$ cat src/rtl/fp16_group_accumulator.sv
// Sums a variable-length group of FP16 terms in a wide fixed-point register (units of 2^-24).
// Rounds once to FP16 (nearest-even, flush-to-zero, saturate to infinity) when the group closes.
module fp16_group_accumulator #(
    parameter int MAX_LEN = 256,
    parameter int CNT_W   = $clog2(MAX_LEN) + 1,
    parameter int ACC_W   = 42 + $clog2(MAX_LEN)
) (
    input  logic             clk,
    input  logic             rst_n,
    input  logic             in_valid,
    output logic             in_ready,
    input  logic [15:0]      in_fp16,
    input  logic             in_last,
    output logic             out_valid,
    input  logic             out_ready,
    output logic [15:0]      out_fp16,
    output logic [CNT_W-1:0] out_len
);

    localparam int LW = $clog2(ACC_W);

    typedef enum logic {ACC, OUT} state_t;

    state_t                   state;
    logic signed [ACC_W-1:0]  acc;
    logic [CNT_W-1:0]         cnt;
    logic                     nan_flag;

    logic [ACC_W-1:0]         mag_in;
    logic signed [ACC_W-1:0]  term;
    logic                     term_nan;
    logic signed [ACC_W-1:0]  sum;
    logic [ACC_W-1:0]         mag;
    logic [ACC_W-1:0]         norm;
    logic [LW-1:0]            lead;
    logic [LW-1:0]            exp_pre;
    logic [LW:0]              exp_fin;
    logic [9:0]               frac_r;
    logic [10:0]              frac_up;
    logic                     guard;
    logic                     sticky;
    logic [15:0]              rounded;
    logic [CNT_W-1:0]         cnt_inc;
    logic                     closing;

    assign in_ready = (state == ACC);
    assign cnt_inc  = cnt + 1'b1;
    assign closing  = in_last || (cnt_inc == CNT_W'(MAX_LEN));

    always_comb begin
        mag_in   = '0;
        term     = '0;
        term_nan = 1'b0;
        if (in_fp16[14:10] == 5'h1F) begin
            term_nan = 1'b1;
        end else if (in_fp16[14:10] != 5'h00) begin
            mag_in = {{(ACC_W-11){1'b0}}, 1'b1, in_fp16[9:0]} << (in_fp16[14:10] - 5'd1);
            term   = in_fp16[15] ? -$signed(mag_in) : $signed(mag_in);
        end
    end

    // Left-justify the magnitude so frac/guard/sticky sit at fixed bit positions;
    // zero fill from the shift supplies the "bits below index 0 read as 0" case.
    always_comb begin
        sum  = acc + term;
        mag  = sum[ACC_W-1] ? ACC_W'(-sum) : ACC_W'(sum);
        lead = '0;
        for (int unsigned i = 0; i < ACC_W; i++) begin
            if (mag[i]) lead = i[LW-1:0];
        end
        norm    = mag << (LW'(ACC_W - 1) - lead);
        frac_r  = norm[ACC_W-2 -: 10];
        guard   = norm[ACC_W-12];
        sticky  = |norm[ACC_W-13:0];
        frac_up = {1'b0, frac_r} + 11'(guard && (sticky || frac_r[0]));
        exp_pre = lead - LW'(9);
        exp_fin = {1'b0, exp_pre} + (LW+1)'(frac_up[10]);

        if (nan_flag || term_nan)
            rounded = 16'h7E00;
        else if (mag == '0 || lead <= LW'(9))
            rounded = 16'h0000;
        else if (exp_fin >= (LW+1)'(31))
            rounded = {sum[ACC_W-1], 5'h1F, 10'h000};
        else
            rounded = {sum[ACC_W-1], exp_fin[4:0], frac_up[9:0]};
    end

    always_ff @(posedge clk or negedge rst_n) begin
        if (!rst_n) begin
            state     <= ACC;
            acc       <= '0;
            cnt       <= '0;
            nan_flag  <= 1'b0;
            out_valid <= 1'b0;
            out_fp16  <= 16'h0000;
            out_len   <= '0;
        end else begin
            case (state)
                ACC: begin
                    if (in_valid) begin
                        acc      <= sum;
                        cnt      <= cnt_inc;
                        nan_flag <= nan_flag | term_nan;
                        if (closing) begin
                            state     <= OUT;
                            out_valid <= 1'b1;
                            out_fp16  <= rounded;
                            out_len   <= cnt_inc;
                        end
                    end
                end
                OUT: begin
                    if (out_ready) begin
                        state     <= ACC;
                        out_valid <= 1'b0;
                        acc       <= '0;
                        cnt       <= '0;
                        nan_flag  <= 1'b0;
                    end
                end
                default: state <= ACC;
            endcase
        end
    end

endmodule

$ cat config.mk
export PLATFORM = ihp-sg13g2
export DESIGN_NAME = fp16_group_accumulator
export DESIGN_NICKNAME = d
export VERILOG_FILES = /design/src/rtl/fp16_group_accumulator.sv
export SDC_FILE = /design/constraint.sdc
export NUM_CORES = 1
export LEC_CHECK = 0
export BUFFER_PORTS_ARGS = -buffer_cell sg13g2_buf_1
export CAP_MARGIN = 5
export CELL_PAD_IN_SITES_DETAIL_PLACEMENT = 0
export CELL_PAD_IN_SITES_GLOBAL_PLACEMENT = 1
export CORE_MARGIN = 20
export CORE_UTILIZATION = 51
export CTS_CLUSTER_SIZE = 6
export DETAILED_ROUTE_END_ITERATION = 6
export PLACE_DENSITY_LB_ADDON = 0.1
export SLEW_MARGIN = 20
export SYNTH_ARGS = -nofsm -noshare
export SYNTH_HDL_FRONTEND = slang
export SYNTH_SLANG_ARGS = --single-unit
$ cat constraint.sdc
create_clock -name clk -period 8.7 [get_ports clk]
set_input_delay 0.435 -clock clk [delete_from_list [all_inputs] [get_ports clk]]
set_output_delay 0.435 -clock clk [all_outputs]
set_load 0.02 [all_outputs]
$ cat ihp-sg13g2_excerpts/config.mk
# From ihp-sg13g2/config.mk (excerpt)
# The design's config.mk overrides what is set with ?=.
export DONT_USE_CELLS += \
sg13g2_lgcp_1 \
sg13g2_sighold \
sg13g2_slgcp_1 \
sg13g2_dfrbp_2
export MIN_ROUTING_LAYER    ?= Metal2
export MAX_ROUTING_LAYER    ?= Metal5
$ cat ihp-sg13g2_excerpts/tech.lef
# From ihp-sg13g2/lef/sg13g2_tech.lef (excerpt)
LAYER Metal2
  TYPE ROUTING ;
  DIRECTION VERTICAL ;
  PITCH 0.48 ;
  WIDTH 0.20 ;
END Metal2
LAYER Metal3
  TYPE ROUTING ;
  DIRECTION HORIZONTAL ;
  PITCH 0.42 ;
  WIDTH 0.20 ;
END Metal3
LAYER Metal4
  TYPE ROUTING ;
  DIRECTION VERTICAL ;
  PITCH 0.48 ;
  WIDTH 0.20 ;
END Metal4
LAYER Metal5
  TYPE ROUTING ;
  DIRECTION HORIZONTAL ;
  PITCH 0.42 ;
  WIDTH 0.20 ;
END Metal5
# From ihp-sg13g2/lef/sg13g2_stdcell.lef (excerpt)
SITE CoreSite
  CLASS CORE ;
  SIZE 0.48 BY 3.78 ;
END CoreSite
$ cat ihp-sg13g2_excerpts/setRC.tcl
# From ihp-sg13g2/setRC.tcl (excerpt)
# kohm/um and pF/um, for estimates until the routed wires are extracted.
set_layer_rc -layer Metal2 -resistance 2.53519E-03 -capacitance 1.69121E-04
set_layer_rc -layer Metal3 -resistance 1.54329E-03 -capacitance 1.82832E-04
set_layer_rc -layer Metal4 -resistance 6.31424E-04 -capacitance 1.66454E-04
set_layer_rc -layer Metal5 -resistance 6.84051E-04 -capacitance 8.57431E-05
set_wire_rc -signal -resistance 2.07259E-03 -capacitance 1.73072E-04
set_wire_rc -clock -resistance 2.48603E-03 -capacitance 1.44812E-04
$ cat ihp-sg13g2_excerpts/cells.lib
/* An excerpt, not the whole library; the values are those that the flow read. Cells: for some kinds
   of gate, the type with the most instances after synthesis of run 1. Some cells of the worst setup
   path after synthesis of run 1 are included. Delay tables are given for some arcs of that path,
   cut to the rows and columns near its slews and loads. Of an arc's conditions, only those that set
   its delay on the path are kept. Further tables are examples, with their first few index points
   only. Other cells, attributes and tables are omitted. */
/* ihp-sg13g2/lib/sg13g2_stdcell_typ_1p20V_25C.lib */
library (sg13g2_stdcell_typ_1p20V_25C) {
  delay_model : table_lookup;
  capacitive_load_unit (1,pf);
  leakage_power_unit : "1pW";
  time_unit : "1ns";
  voltage_unit : "1V";
  nom_temperature : 25;
  nom_voltage : 1.2;
  operating_conditions (sg13g2_stdcell_typ_1p20V_25C) {
    process : 1;
    temperature : 25;
    voltage : 1.2;
  }
  power_lut_template (POWER_7x7ds1) {
    variable_1 : input_transition_time;
    variable_2 : total_output_net_capacitance;
  }
  lu_table_template (TIMING_DELAY_7x7ds1) {
    variable_1 : input_net_transition;
    variable_2 : total_output_net_capacitance;
  }
  cell (sg13g2_a21oi_1) {
    area : 9.072;
    pin (Y) {
      direction : "output";
      function : "!((A1*A2)+B1)";
      max_capacitance : 0.3;
      timing () {
        related_pin : "A1";
        timing_sense : negative_unate;
        timing_type : combinational;
        cell_rise (TIMING_DELAY_7x7ds1) {
          index_1 ("0.0186, 0.0966");
          index_2 ("0.001, 0.0234, 0.039");
          values ( \
            "0.0469102, 0.178703, 0.268736", \
            "0.0726478, 0.211162, 0.301619" \
          );
        }
      }
    }
    pin (A1) {
      direction : "input";
      capacitance : 0.00301392;
      rise_capacitance : 0.00298592;
      fall_capacitance : 0.00304192;
    }
    pin (A2) {
      direction : "input";
      capacitance : 0.00304949;
      rise_capacitance : 0.00309582;
      fall_capacitance : 0.00300316;
    }
    pin (B1) {
      direction : "input";
      capacitance : 0.00287829;
      rise_capacitance : 0.0029488;
      fall_capacitance : 0.00280779;
    }
  }
  cell (sg13g2_and2_1) {
    area : 9.072;
    pin (X) {
      direction : "output";
      function : "(A*B)";
      max_capacitance : 0.3;
      timing () {
        related_pin : "B";
        timing_sense : positive_unate;
        timing_type : combinational;
        cell_rise (TIMING_DELAY_7x7ds1) {
          index_1 ("0.0186, 0.0966");
          index_2 ("0.001, 0.0234");
          values ( \
            "0.0708644, 0.139707", \
            "0.101782, 0.171414" \
          );
        }
      }
    }
    pin (A) {
      direction : "input";
      capacitance : 0.00254256;
      rise_capacitance : 0.00254437;
      fall_capacitance : 0.00254074;
    }
    pin (B) {
      direction : "input";
      capacitance : 0.00253612;
      rise_capacitance : 0.0025895;
      fall_capacitance : 0.00248274;
    }
  }
  cell (sg13g2_buf_2) {
    area : 9.072;
    pin (X) {
      direction : "output";
      function : "A";
      max_capacitance : 0.6;
      timing () {
        related_pin : "A";
        timing_sense : positive_unate;
        timing_type : combinational;
        cell_rise (TIMING_DELAY_7x7ds1) {
          index_1 ("0.0186, 0.0966");
          index_2 ("0.001, 0.0468, 0.078");
          values ( \
            "0.0560683, 0.126202, 0.169967", \
            "0.0935084, 0.164723, 0.20844" \
          );
        }
      }
    }
    pin (A) {
      direction : "input";
      capacitance : 0.00261926;
      rise_capacitance : 0.002663;
      fall_capacitance : 0.00257552;
    }
  }
  cell (sg13g2_mux2_1) {
    area : 18.144;
    pin (X) {
      direction : "output";
      function : "(!S*A0)+(S*A1)";
      max_capacitance : 0.3;
      timing () {
        related_pin : "S";
        timing_sense : negative_unate;
        timing_type : combinational;
        when : "(A0 * !A1)";
        cell_fall (TIMING_DELAY_7x7ds1) {
          index_1 ("0.0186, 0.0966, 0.174");
          index_2 ("0.001, 0.0234, 0.039");
          values ( \
            "0.138607, 0.204684, 0.240811", \
            "0.171992, 0.237997, 0.274246", \
            "0.193266, 0.259153, 0.295551" \
          );
        }
      }
    }
    pin (A0) {
      direction : "input";
      capacitance : 0.00278055;
      rise_capacitance : 0.00282301;
      fall_capacitance : 0.00273808;
    }
    pin (A1) {
      direction : "input";
      capacitance : 0.00288461;
      rise_capacitance : 0.0029269;
      fall_capacitance : 0.00284232;
    }
    pin (S) {
      direction : "input";
      capacitance : 0.00505031;
      rise_capacitance : 0.00509659;
      fall_capacitance : 0.00500403;
    }
  }
  cell (sg13g2_nand2_1) {
    area : 7.2576;
    cell_leakage_power : 81.2456;
    pin (Y) {
      direction : "output";
      function : "!(A*B)";
      max_capacitance : 0.3;
      internal_power () {
        related_pin : "B";
        rise_power (POWER_7x7ds1) {
          index_1 ("0.0186, 0.0966");
          index_2 ("0.001, 0.0234, 0.039");
          values ( \
            "0.00191815, 0.00206323, 0.00203896", \
            "0.00176814, 0.00192937, 0.00193448" \
          );
        }
      }
    }
    pin (A) {
      direction : "input";
      capacitance : 0.00288593;
      rise_capacitance : 0.00292764;
      fall_capacitance : 0.00284422;
    }
    pin (B) {
      direction : "input";
      capacitance : 0.00297812;
      rise_capacitance : 0.00309603;
      fall_capacitance : 0.0028602;
    }
  }
  cell (sg13g2_nand4_1) {
    area : 10.8864;
    pin (Y) {
      direction : "output";
      function : "!(A*B*C*D)";
      max_capacitance : 0.3;
      timing () {
        related_pin : "A";
        timing_sense : negative_unate;
        timing_type : combinational;
        cell_fall (TIMING_DELAY_7x7ds1) {
          index_1 ("0.174, 0.3294, 0.6408");
          index_2 ("0.001, 0.0234, 0.039");
          values ( \
            "0.101703, 0.302745, 0.426483", \
            "0.128065, 0.362824, 0.492718", \
            "0.166688, 0.458366, 0.607765" \
          );
        }
      }
    }
    pin (A) {
      direction : "input";
      capacitance : 0.00287103;
      rise_capacitance : 0.00290247;
      fall_capacitance : 0.00283958;
    }
    pin (B) {
      direction : "input";
      capacitance : 0.00301034;
      rise_capacitance : 0.00310698;
      fall_capacitance : 0.00291369;
    }
    pin (C) {
      direction : "input";
      capacitance : 0.00302907;
      rise_capacitance : 0.00313842;
      fall_capacitance : 0.00291972;
    }
    pin (D) {
      direction : "input";
      capacitance : 0.00299934;
      rise_capacitance : 0.00312127;
      fall_capacitance : 0.00287742;
    }
  }
  cell (sg13g2_nor2_1) {
    area : 7.2576;
    cell_leakage_power : 82.9235;
    pin (Y) {
      direction : "output";
      function : "!(A+B)";
      max_capacitance : 0.3;
    }
    pin (A) {
      direction : "input";
      capacitance : 0.00304068;
      rise_capacitance : 0.00301218;
      fall_capacitance : 0.00306918;
    }
    pin (B) {
      direction : "input";
      capacitance : 0.00291906;
      rise_capacitance : 0.00299277;
      fall_capacitance : 0.00284534;
    }
  }
  cell (sg13g2_o21ai_1) {
    area : 9.072;
    cell_leakage_power : 126.64;
    pin (Y) {
      direction : "output";
      function : "!((A1+A2)*B1)";
      max_capacitance : 0.3;
      timing () {
        related_pin : "A1";
        timing_sense : negative_unate;
        timing_type : combinational;
        cell_fall (TIMING_DELAY_7x7ds1) {
          index_1 ("0.0186, 0.0966, 0.174");
          index_2 ("0.001, 0.0234");
          values ( \
            "0.0463427, 0.141384", \
            "0.0732122, 0.176555", \
            "0.089886, 0.206298" \
          );
        }
      }
      internal_power () {
        related_pin : "B1";
        rise_power (POWER_7x7ds1) {
          index_1 ("0.0186, 0.0966, 0.174");
          index_2 ("0.001, 0.0234");
          values ( \
            "0.00172614, 0.00224959", \
            "0.00156982, 0.00200902", \
            "0.00172095, 0.00186158" \
          );
        }
      }
    }
    pin (A1) {
      direction : "input";
      capacitance : 0.00337155;
      rise_capacitance : 0.00346418;
      fall_capacitance : 0.00327892;
    }
    pin (A2) {
      direction : "input";
      capacitance : 0.0033406;
      rise_capacitance : 0.00352754;
      fall_capacitance : 0.00315366;
    }
    pin (B1) {
      direction : "input";
      capacitance : 0.00320963;
      rise_capacitance : 0.00329962;
      fall_capacitance : 0.00311964;
    }
  }
  cell (sg13g2_or2_1) {
    area : 9.072;
    pin (X) {
      direction : "output";
      function : "(A+B)";
      max_capacitance : 0.3;
      timing () {
        related_pin : "B";
        timing_sense : positive_unate;
        timing_type : combinational;
        cell_rise (TIMING_DELAY_7x7ds1) {
          index_1 ("0.0966, 0.174");
          index_2 ("0.001, 0.0234");
          values ( \
            "0.0863646, 0.152687", \
            "0.107793, 0.174958" \
          );
        }
      }
    }
    pin (A) {
      direction : "input";
      capacitance : 0.00246875;
      rise_capacitance : 0.0024593;
      fall_capacitance : 0.00247819;
    }
    pin (B) {
      direction : "input";
      capacitance : 0.00229712;
      rise_capacitance : 0.00234896;
      fall_capacitance : 0.00224527;
    }
  }
}
# Use of the excerpt's cells after synthesis of run 1
# synth_cell_usage
lib_cell,count,total_area_um2
nand2_1,336,2438.6
o21ai_1,310,2812.3
nor2_1,305,2213.6
a21oi_1,268,2431.3
buf_2,157,1424.3
mux2_1,121,2195.4
nand4_1,106,1154.0
and2_1,105,952.6
or2_1,52,471.7
other types (31),1893,25504.0
total,3653,41597.7

# Slew, load and delay along the worst setup path after synthesis of run 1
# Ideal clock, no wire load.
# synth_path_start
path_kind,input to register
port_arrival_ns,0.4350
# synth_arcs
lib_cell,pins,edges,in_slew_ns,load_pF,arc_delay_ns,t_out_ns
buf_8,A -> X,fall -> fall,0.0000,0.0234,0.0620,0.4970
buf_16,A -> X,fall -> fall,0.0237,0.0553,0.0752,0.5723
o21ai_1,A1 -> Y,fall -> rise,0.0264,0.0039,0.0898,0.6620
buf_4,A -> X,rise -> rise,0.0754,0.0206,0.1174,0.7794
buf_8,A -> X,rise -> rise,0.0398,0.0288,0.0771,0.8565
and2_1,B -> X,rise -> rise,0.0287,0.0039,0.0837,0.9402
buf_4,A -> X,rise -> rise,0.0308,0.0264,0.0982,1.0383
mux2_1,S -> X,rise -> fall,0.0437,0.0088,0.1722,1.2106
a21oi_2,A2 -> Y,fall -> rise,0.0518,0.0027,0.0677,1.2783
buf_2,A -> X,rise -> rise,0.0401,0.0220,0.0987,1.3769
nand4_1,D -> Y,rise -> fall,0.0564,0.0036,0.1159,1.4928
buf_4,A -> X,fall -> fall,0.0885,0.0251,0.1129,1.6058
[28 not listed],-,-,-,-,-,-
buf_2,A -> X,rise -> rise,0.0400,0.0538,0.1466,5.1024
mux2_1,S -> X,rise -> fall,0.1183,0.0030,0.1840,5.2864
a21oi_1,A1 -> Y,fall -> rise,0.0359,0.0032,0.0654,5.3518
a22oi_1,A2 -> Y,rise -> fall,0.0595,0.0036,0.0754,5.4272
buf_4,A -> X,fall -> fall,0.0512,0.0175,0.0896,5.5168
nor4_2,A -> Y,fall -> rise,0.0294,0.0197,0.2268,5.7436
nand4_1,A -> Y,rise -> fall,0.2290,0.0036,0.1352,5.8788
buf_4,A -> X,fall -> fall,0.1092,0.0230,0.1194,5.9982
o21ai_1,A1 -> Y,fall -> rise,0.0353,0.0088,0.1279,6.1261
or2_1,B -> X,rise -> rise,0.1262,0.0087,0.1175,6.2436
buf_8,A -> X,rise -> rise,0.0485,0.0243,0.0795,6.3231
o21ai_1,A1 -> Y,rise -> fall,0.0270,0.0014,0.0511,6.3742
# synth_capture
arrival_time_ns,6.3742
t_required_ns,8.5786
setup_slack_ns,2.2044

==> flow_summary.yaml, run 1 <==
status:
  status: "finished, violations left"
  violations: "max-fanout violations"
setup_path:
  crit_slowest_cell: "nor4_2"
  cp-end-kind: "flop"
  r2r_end: "out_fp16[11]"
  reg2regPathDepth: 38
  path_max_fanout: 8
  critPathKind: "input pin to flop"
  cp_data_arrival_time_ns: 8.53
  required_ns: 8.80
  timing.rr.start: "acc[0]"
  crit_top_cell: "buf_1"
  cp-start-kind: "input pin"
  rrSetupSlack_ns: 1.16
  max_stage_delay_ns: 0.35
min_path:
  hold_path_depth: 2
  min_path_type: "flop to flop"
  hold_end: "out_fp16[7]"
  hp-start: "out_fp16[7]"
timing:
  finalCritPeriodShare_pct: 96.89
  fmaxAchievable_mhz: 118.6
  slew_viol_final: 0
  clock_skew_ns: 0.01168
  worstMarginPinSlew_ns: 0.6222
  hold_viol: 0
  slew_headroom_pct: 75.19
  fin_crit_ns: 8.429
  setup_viol: 0
  drv_fanout: 1
detailed_routing:
  viasPerCell: 7.618
  vias: 27430
  drt_iter0_markers: 2402
  ant_nets: 0
  drc: 0
  wl_metal2_um: 53660
  wl_metal4_um: 8733
  drtPass1Iterations: 6
  drt-total-wl_um: 123900
  wl_metal3_um: 60960
  wire_per_inst_um: 34.39
cts:
  cts_buffers: 17
  cts_tree: "built"
  cts.clk_slew.worst_paths_ns: 0.03
  cts-htree-levels: 4
  cts_buffer_depth: 2
  hold_buffers: 0
  clkLatencyLatePin_ns: 0.23
  clock-sinks: 87
  cts-root-buf: "buf_16"
die:
  core-area_mm2: 0.07975
  num_io_pins: 48
  die_h_um: 325.6
  taps: 0
  rows: 74
  initial_core_util_pct: 52.16
  die-area_mm2: 0.1060
  die_w_um: 325.6
placement:
  io_buffers: 47
  dpl.hpwl_um: 104700
  placed_cells: 3531
  place.gp.congestion: 0.5861
synth:
  synth_cell_types: 40
  synthTopCellsByArea: "dfrbpq_1, o21ai_1, nand2_1"
  syn_nets: 3674
  synth_seq_area_share_pct: 10.25
  synth_common_cells: "nand2_1, o21ai_1, nor2_1"
  ys_warn_count: 1
  syn_avg_cell_area_um2: 11.39
  yosysMostFrequentCell: "nand2_1"
  yosys.area.top_type: "dfrbpq_1"
  ys_ff_latch: 87
  synthFlopType: "dfrbpq_1"
  synth_top_area_share_pct: 10.25
  syn_area_mm2: 0.04160
  syn_inst: 3653
finish:
  final_cells: 3601
  fillCellCount: 5038
  final_nets: 3615
  synthToLayoutAreaGrowth_pct: -2.604
  drive_gt1_share_pct: 3.777
  diodes: 0
grt:
  grt_usage_pct: 14.78
  grt_overflow: 0
  grt_max_degree: 17
  grt_pass1_wl_um: 185100
  grt_pass1_vias: 25930
  antenna_found_initial: 0
run:
  cap_violations: 0
## metal layers
metal	GRT usage [%]	part of all wire (%)	vias up
Metal5	0.1504	0.40	-
Metal4	0.6819	7.1	53
Metal3	26.29	49	1499
Metal2	32.57	43	13050
Metal1	-	-	12830
## cells in the final DEF (no fill, tap or decap), drive strengths merged, types with 52 or more instances in the layout
cell / n
nand4: 106
a21oi: 286
nor4: 74
mux2: 121
nor3: 150
nor2: 317
and3: 52
or2: 52
inv: 127
dfrbpq: 87
nand2b: 71
and2: 105
xnor2: 155
a221oi: 114
a21o: 101
buf: 483
a22oi: 124
o21ai: 310
nand2: 342
nand3: 169
## worst max-delay path, delay by kind of cell
family / cells / cell delay [ns]
and+or+nand+nor: 17 / 3.11
AOI/OAI and AO/OA: 10 / 2.04
buffers and inverters: 10 / 1.88
muxes: 4 / 1.06
## per-stage QoR
step	setup TNS (ns)	cell area, um^2	utilization [%]	hold slack [ns]	setup WS (ns)
after CTS	0	40120	50.30	0.2828	0.04640
after global routing	-0.02756	40520	50.81	0.2988	-0.01489
after detailed placement	-0.6751	39300	49.27	0.2746	-0.1873
final	0	40520	50.81	0.2788	0.2707
after floorplan	0	41600	-	0.2625	2.204
after global placement	0	39290	49.27	0.2723	0.1676
## what timing repair did
item / in CTS / in global routing
gates resized for setup: 0 / 4
setup buffers: 0 / 44
setup endpoints to repair: 0 / 15
## how the worst max path moves through the flow
stage / from / end / slack, ns / depth (start not counted)
after global routing: in_fp16[10] / out_fp16[11] / -0.01 / 44
after CTS: in_fp16[11] / out_fp16[11] / 0.05 / 44
after floorplan: in_fp16[11] / out_fp16[1] / 2.20 / 52
after global placement: in_fp16[11] / out_fp16[12] / 0.17 / 42
after detailed placement: in_fp16[11] / out_fp16[13] / -0.19 / 44
final: in_fp16[10] / out_fp16[11] / 0.27 / 41
## layout make-up
type,count,area (um^2),area share (%)
Multi-Input combinational cell,2904,31210,77.02
Sequential cell,87,4262,10.52
Timing Repair Buffer,466,3583,8.844
Clock buffer,17,771.1,1.903
Inverter,118,644.1,1.590
Clock inverter,9,48.99,0.1209
## sequential cells by signal (all words and copies together), names as in the netlist
register and flops:
acc 50, cnt 9, nan_flag 1, out_fp16 16, out_len 9, out_valid 1, state 1
## logic make-up after synthesis
family                    count (synthesis)  share of synthesized area [%]
AOI/OAI and AO/OA                       935                          23.54
DFF                                      87                          10.25
xor gates and xnor gates                198                          6.909
buffers and inverters                   662                          14.79
and+or+nand+nor                        1612                          35.76
muxes                                   159                          8.758
Power of run 1 is left out: the tool's default activity adds up to more than one toggle a clock period on the data nets, which glitch-free logic cannot reach.
==> inputs of run 2 (changes only) <==
Settings changed: ABC_AREA set to 1, CORE_UTILIZATION 51 to 50, TNS_END_PERCENT set to 20.
==> run 2 against run 1 <==
Against the previous run: the run still ends with max-fanout violations unresolved; worst hold slack better by 0.010 ns; worst setup slack improved by 0.15 ns; utilization rose by 5.9 points; flip-flop and latch count unchanged; synthesized cell count fell by 40%; die area shrank 36%; first-iteration DRC count decreased by 68%; clock skew decreased by 0.0020 ns; critical endpoint is now out_fp16[2]; highest routed layer unchanged.
==> flow_summary.yaml, run 2 <==
status:
  status: "finished, violations left"
  violations: "max-fanout violations"
finish:
  multi_input_area_mm2: 0.01653
  synthToLayoutAreaGrowth_pct: 10.32
  diodes: 0
  final_common_cell: "nand2_1"
  final_nets: 2573
  fillCellCount: 2978
  reg_top3: "acc x50, out_fp16 x16"
  top_register: "acc"
  largest_reg_flops: 50
  final_cell_mix: "nand2_1, buf_1, nand3_1, inv_1, nand2_2"
  seq_area_mm2: 0.004262
  drive_gt1_share_pct: 16.65
grt:
  grt_overflow: 0
  antenna_found_initial: 0
  grt_pass1_wl_um: 85440
  grt_pass1_vias: 14010
  grt_max_degree: 17
  grt_usage_pct: 10.24
setup_path:
  cp-start-kind: "input pin"
  critPathBufInv: 22
  rrSetupSlack_ns: 1.08
  max_stage_delay_ns: 0.21
  reg2regPathDepth: 84
  crit_slowest_cell: "a221oi_1"
  cp_data_arrival_time_ns: 8.47
  crit_top_cell: "nand2_2"
  critPathCapture: "out_fp16[2]"
  path_delay_family: "simple AND/OR/NAND/NOR gates"
  crit_cells: 90
  required_ns: 8.88
  critPathKind: "input pin to flop"
  path_max_fanout: 8
  cp-end-kind: "flop"
  timing.rr.start: "acc[0]"
  startpoint: "in_fp16[10]"
  r2r_end: "out_fp16[2]"
cts:
  cts.clk_slew.worst_paths_ns: 0.03
  cts_tree: "built"
  clkLatencyLatePin_ns: 0.30
  cts-root-buf: "buf_8"
  cts-htree-levels: 4
  cts_buffers: 17
  cts_buffer_depth: 2
  hold_buffers: 0
  clock-sinks: 87
detailed_routing:
  vias: 14690
  wire_per_inst_um: 21.42
  drt_iter0_markers: 768
  ant_nets: 0
  drt-total-wl_um: 54820
  drc: 0
  viasPerCell: 5.739
  drtPass1Iterations: 4
timing:
  rsz0062_at_grt: "yes"
  slew_viol_final: 0
  worstMarginPinSlew_ns: 0.5190
  hold_viol: 0
  fin_crit_ns: 8.284
  fin_ws_ns: 0.4164
  fmaxAchievable_mhz: 120.7
  slew_headroom_pct: 79.30
  drv_fanout: 1
  finalCritPeriodShare_pct: 95.21
  setup_viol: 0
  clock_skew_ns: 0.009699
synth:
  synth_common_cells: "nand2_1, nand3_1, inv_1"
  syn_area_mm2: 0.02445
  synth_top_area_share_pct: 17.44
  synth_comb_area_leader: "simple AND/OR/NAND/NOR gates"
  yosysMostFrequentCell: "nand2_1"
  synth-xor-area-share_pct: 8.848
  synthTopCellsByArea: "dfrbpq_1, nand2_1, nand3_1"
  synth-compound-area-share_pct: 11.38
  ys_warn_count: 1
  synthFlopType: "dfrbpq_1"
  muxShareOfSynthArea_pct: 0.6754
  ys_ff_latch: 87
  syn_inst: 2187
  syn_nets: 2208
  synth-simple-area-share_pct: 45.16
  synth_seq_area_share_pct: 17.44
  syn_avg_cell_area_um2: 11.18
  yosys.area.top_type: "dfrbpq_1"
  synth_cell_types: 42
die:
  taps: 0
  die_w_um: 261.1
  die_h_um: 261.1
  num_io_pins: 48
  initial_core_util_pct: 51.38
  die-area_mm2: 0.06818
  rows: 57
  core-area_mm2: 0.04757
placement:
  place.gp.congestion: 0.4943
  io_buffers: 47
  dp_worst_setup_slack_ns: -0.2940
  dpl.hpwl_um: 45190
run:
  cap_violations: 0
min_path:
  min_path_type: "flop to flop"
run 2: layout make-up:
| cell class | instances | area share [%] |
|---|---|---|
| flip-flops and latches | 87 | 15.80 |
| clock buffers | 17 | 2.779 |
| repair buffers | 455 | 14.25 |
| clock inverters | 9 | 0.1817 |
| inverters | 255 | 5.705 |
| multi-input cells | 1736 | 61.28 |
run 2: tightest hold or removal path, cell delays in order (launching register included):
cell	delay [ns]
dfrbpq_1	0.18
nand2_1	0.04
o21ai_1	0.04
run 2: worst min-delay path by stage:
stage | depth (start not counted) | endpoint | slack, ns | from
after floorplan | 2 | acc[15] | 0.27 | acc[15]
after global placement | 2 | acc[5] | 0.28 | acc[5]
after detailed placement | 2 | acc[20] | 0.28 | acc[20]
after CTS | 2 | state | 0.26 | out_ready
after global routing | 2 | state | 0.25 | out_ready
final | 2 | acc[6] | 0.29 | acc[6]
run 2: kinds of logic (layout without fill, tap and decap cells):
family          after synthesis  in the layout
xor+xnor                    149            149
compound gates              286            286
simple gates               1292           1292
flops                        87             87
buf+inv                     364            736
mux                           9              9
run 2: stage by stage:
| stage | hold slack [ns] | TNS (ns) | util (%) | area [um^2] | instances |
|---|---|---|---|---|---|
| after detailed placement | 0.2838 | -3.227 | 51.41 | 24460 | 2403 |
| after global placement | 0.2786 | -0.7553 | 51.41 | 24460 | 2403 |
| after floorplan | 0.2679 | 0 | - | 24450 | 2187 |
| after global routing | 0.2517 | -2.838 | 56.69 | 26970 | 2559 |
| after CTS | 0.2566 | 0 | 53.09 | 25250 | 2429 |
| final | 0.2892 | 0 | 56.69 | 26970 | 2559 |
run 2: per-layer routing:
metal | vias up | wire (um) | GRT usage [%]
Metal1 | 7728 | - | -
Metal4 | 3 | 1821 | 0.2653
Metal3 | 301 | 25130 | 17.43
Metal5 | - | 13 | 0
Metal2 | 6654 | 27860 | 23.93
run 2: timing repair:
item | CTS | global route
setup buffers | 0 | 130
setup endpoints to repair | 0 | 15
resized for setup | 0 | 143
hold endpoints to repair | 0 | 0
Power of run 2 is left out for the same reason.
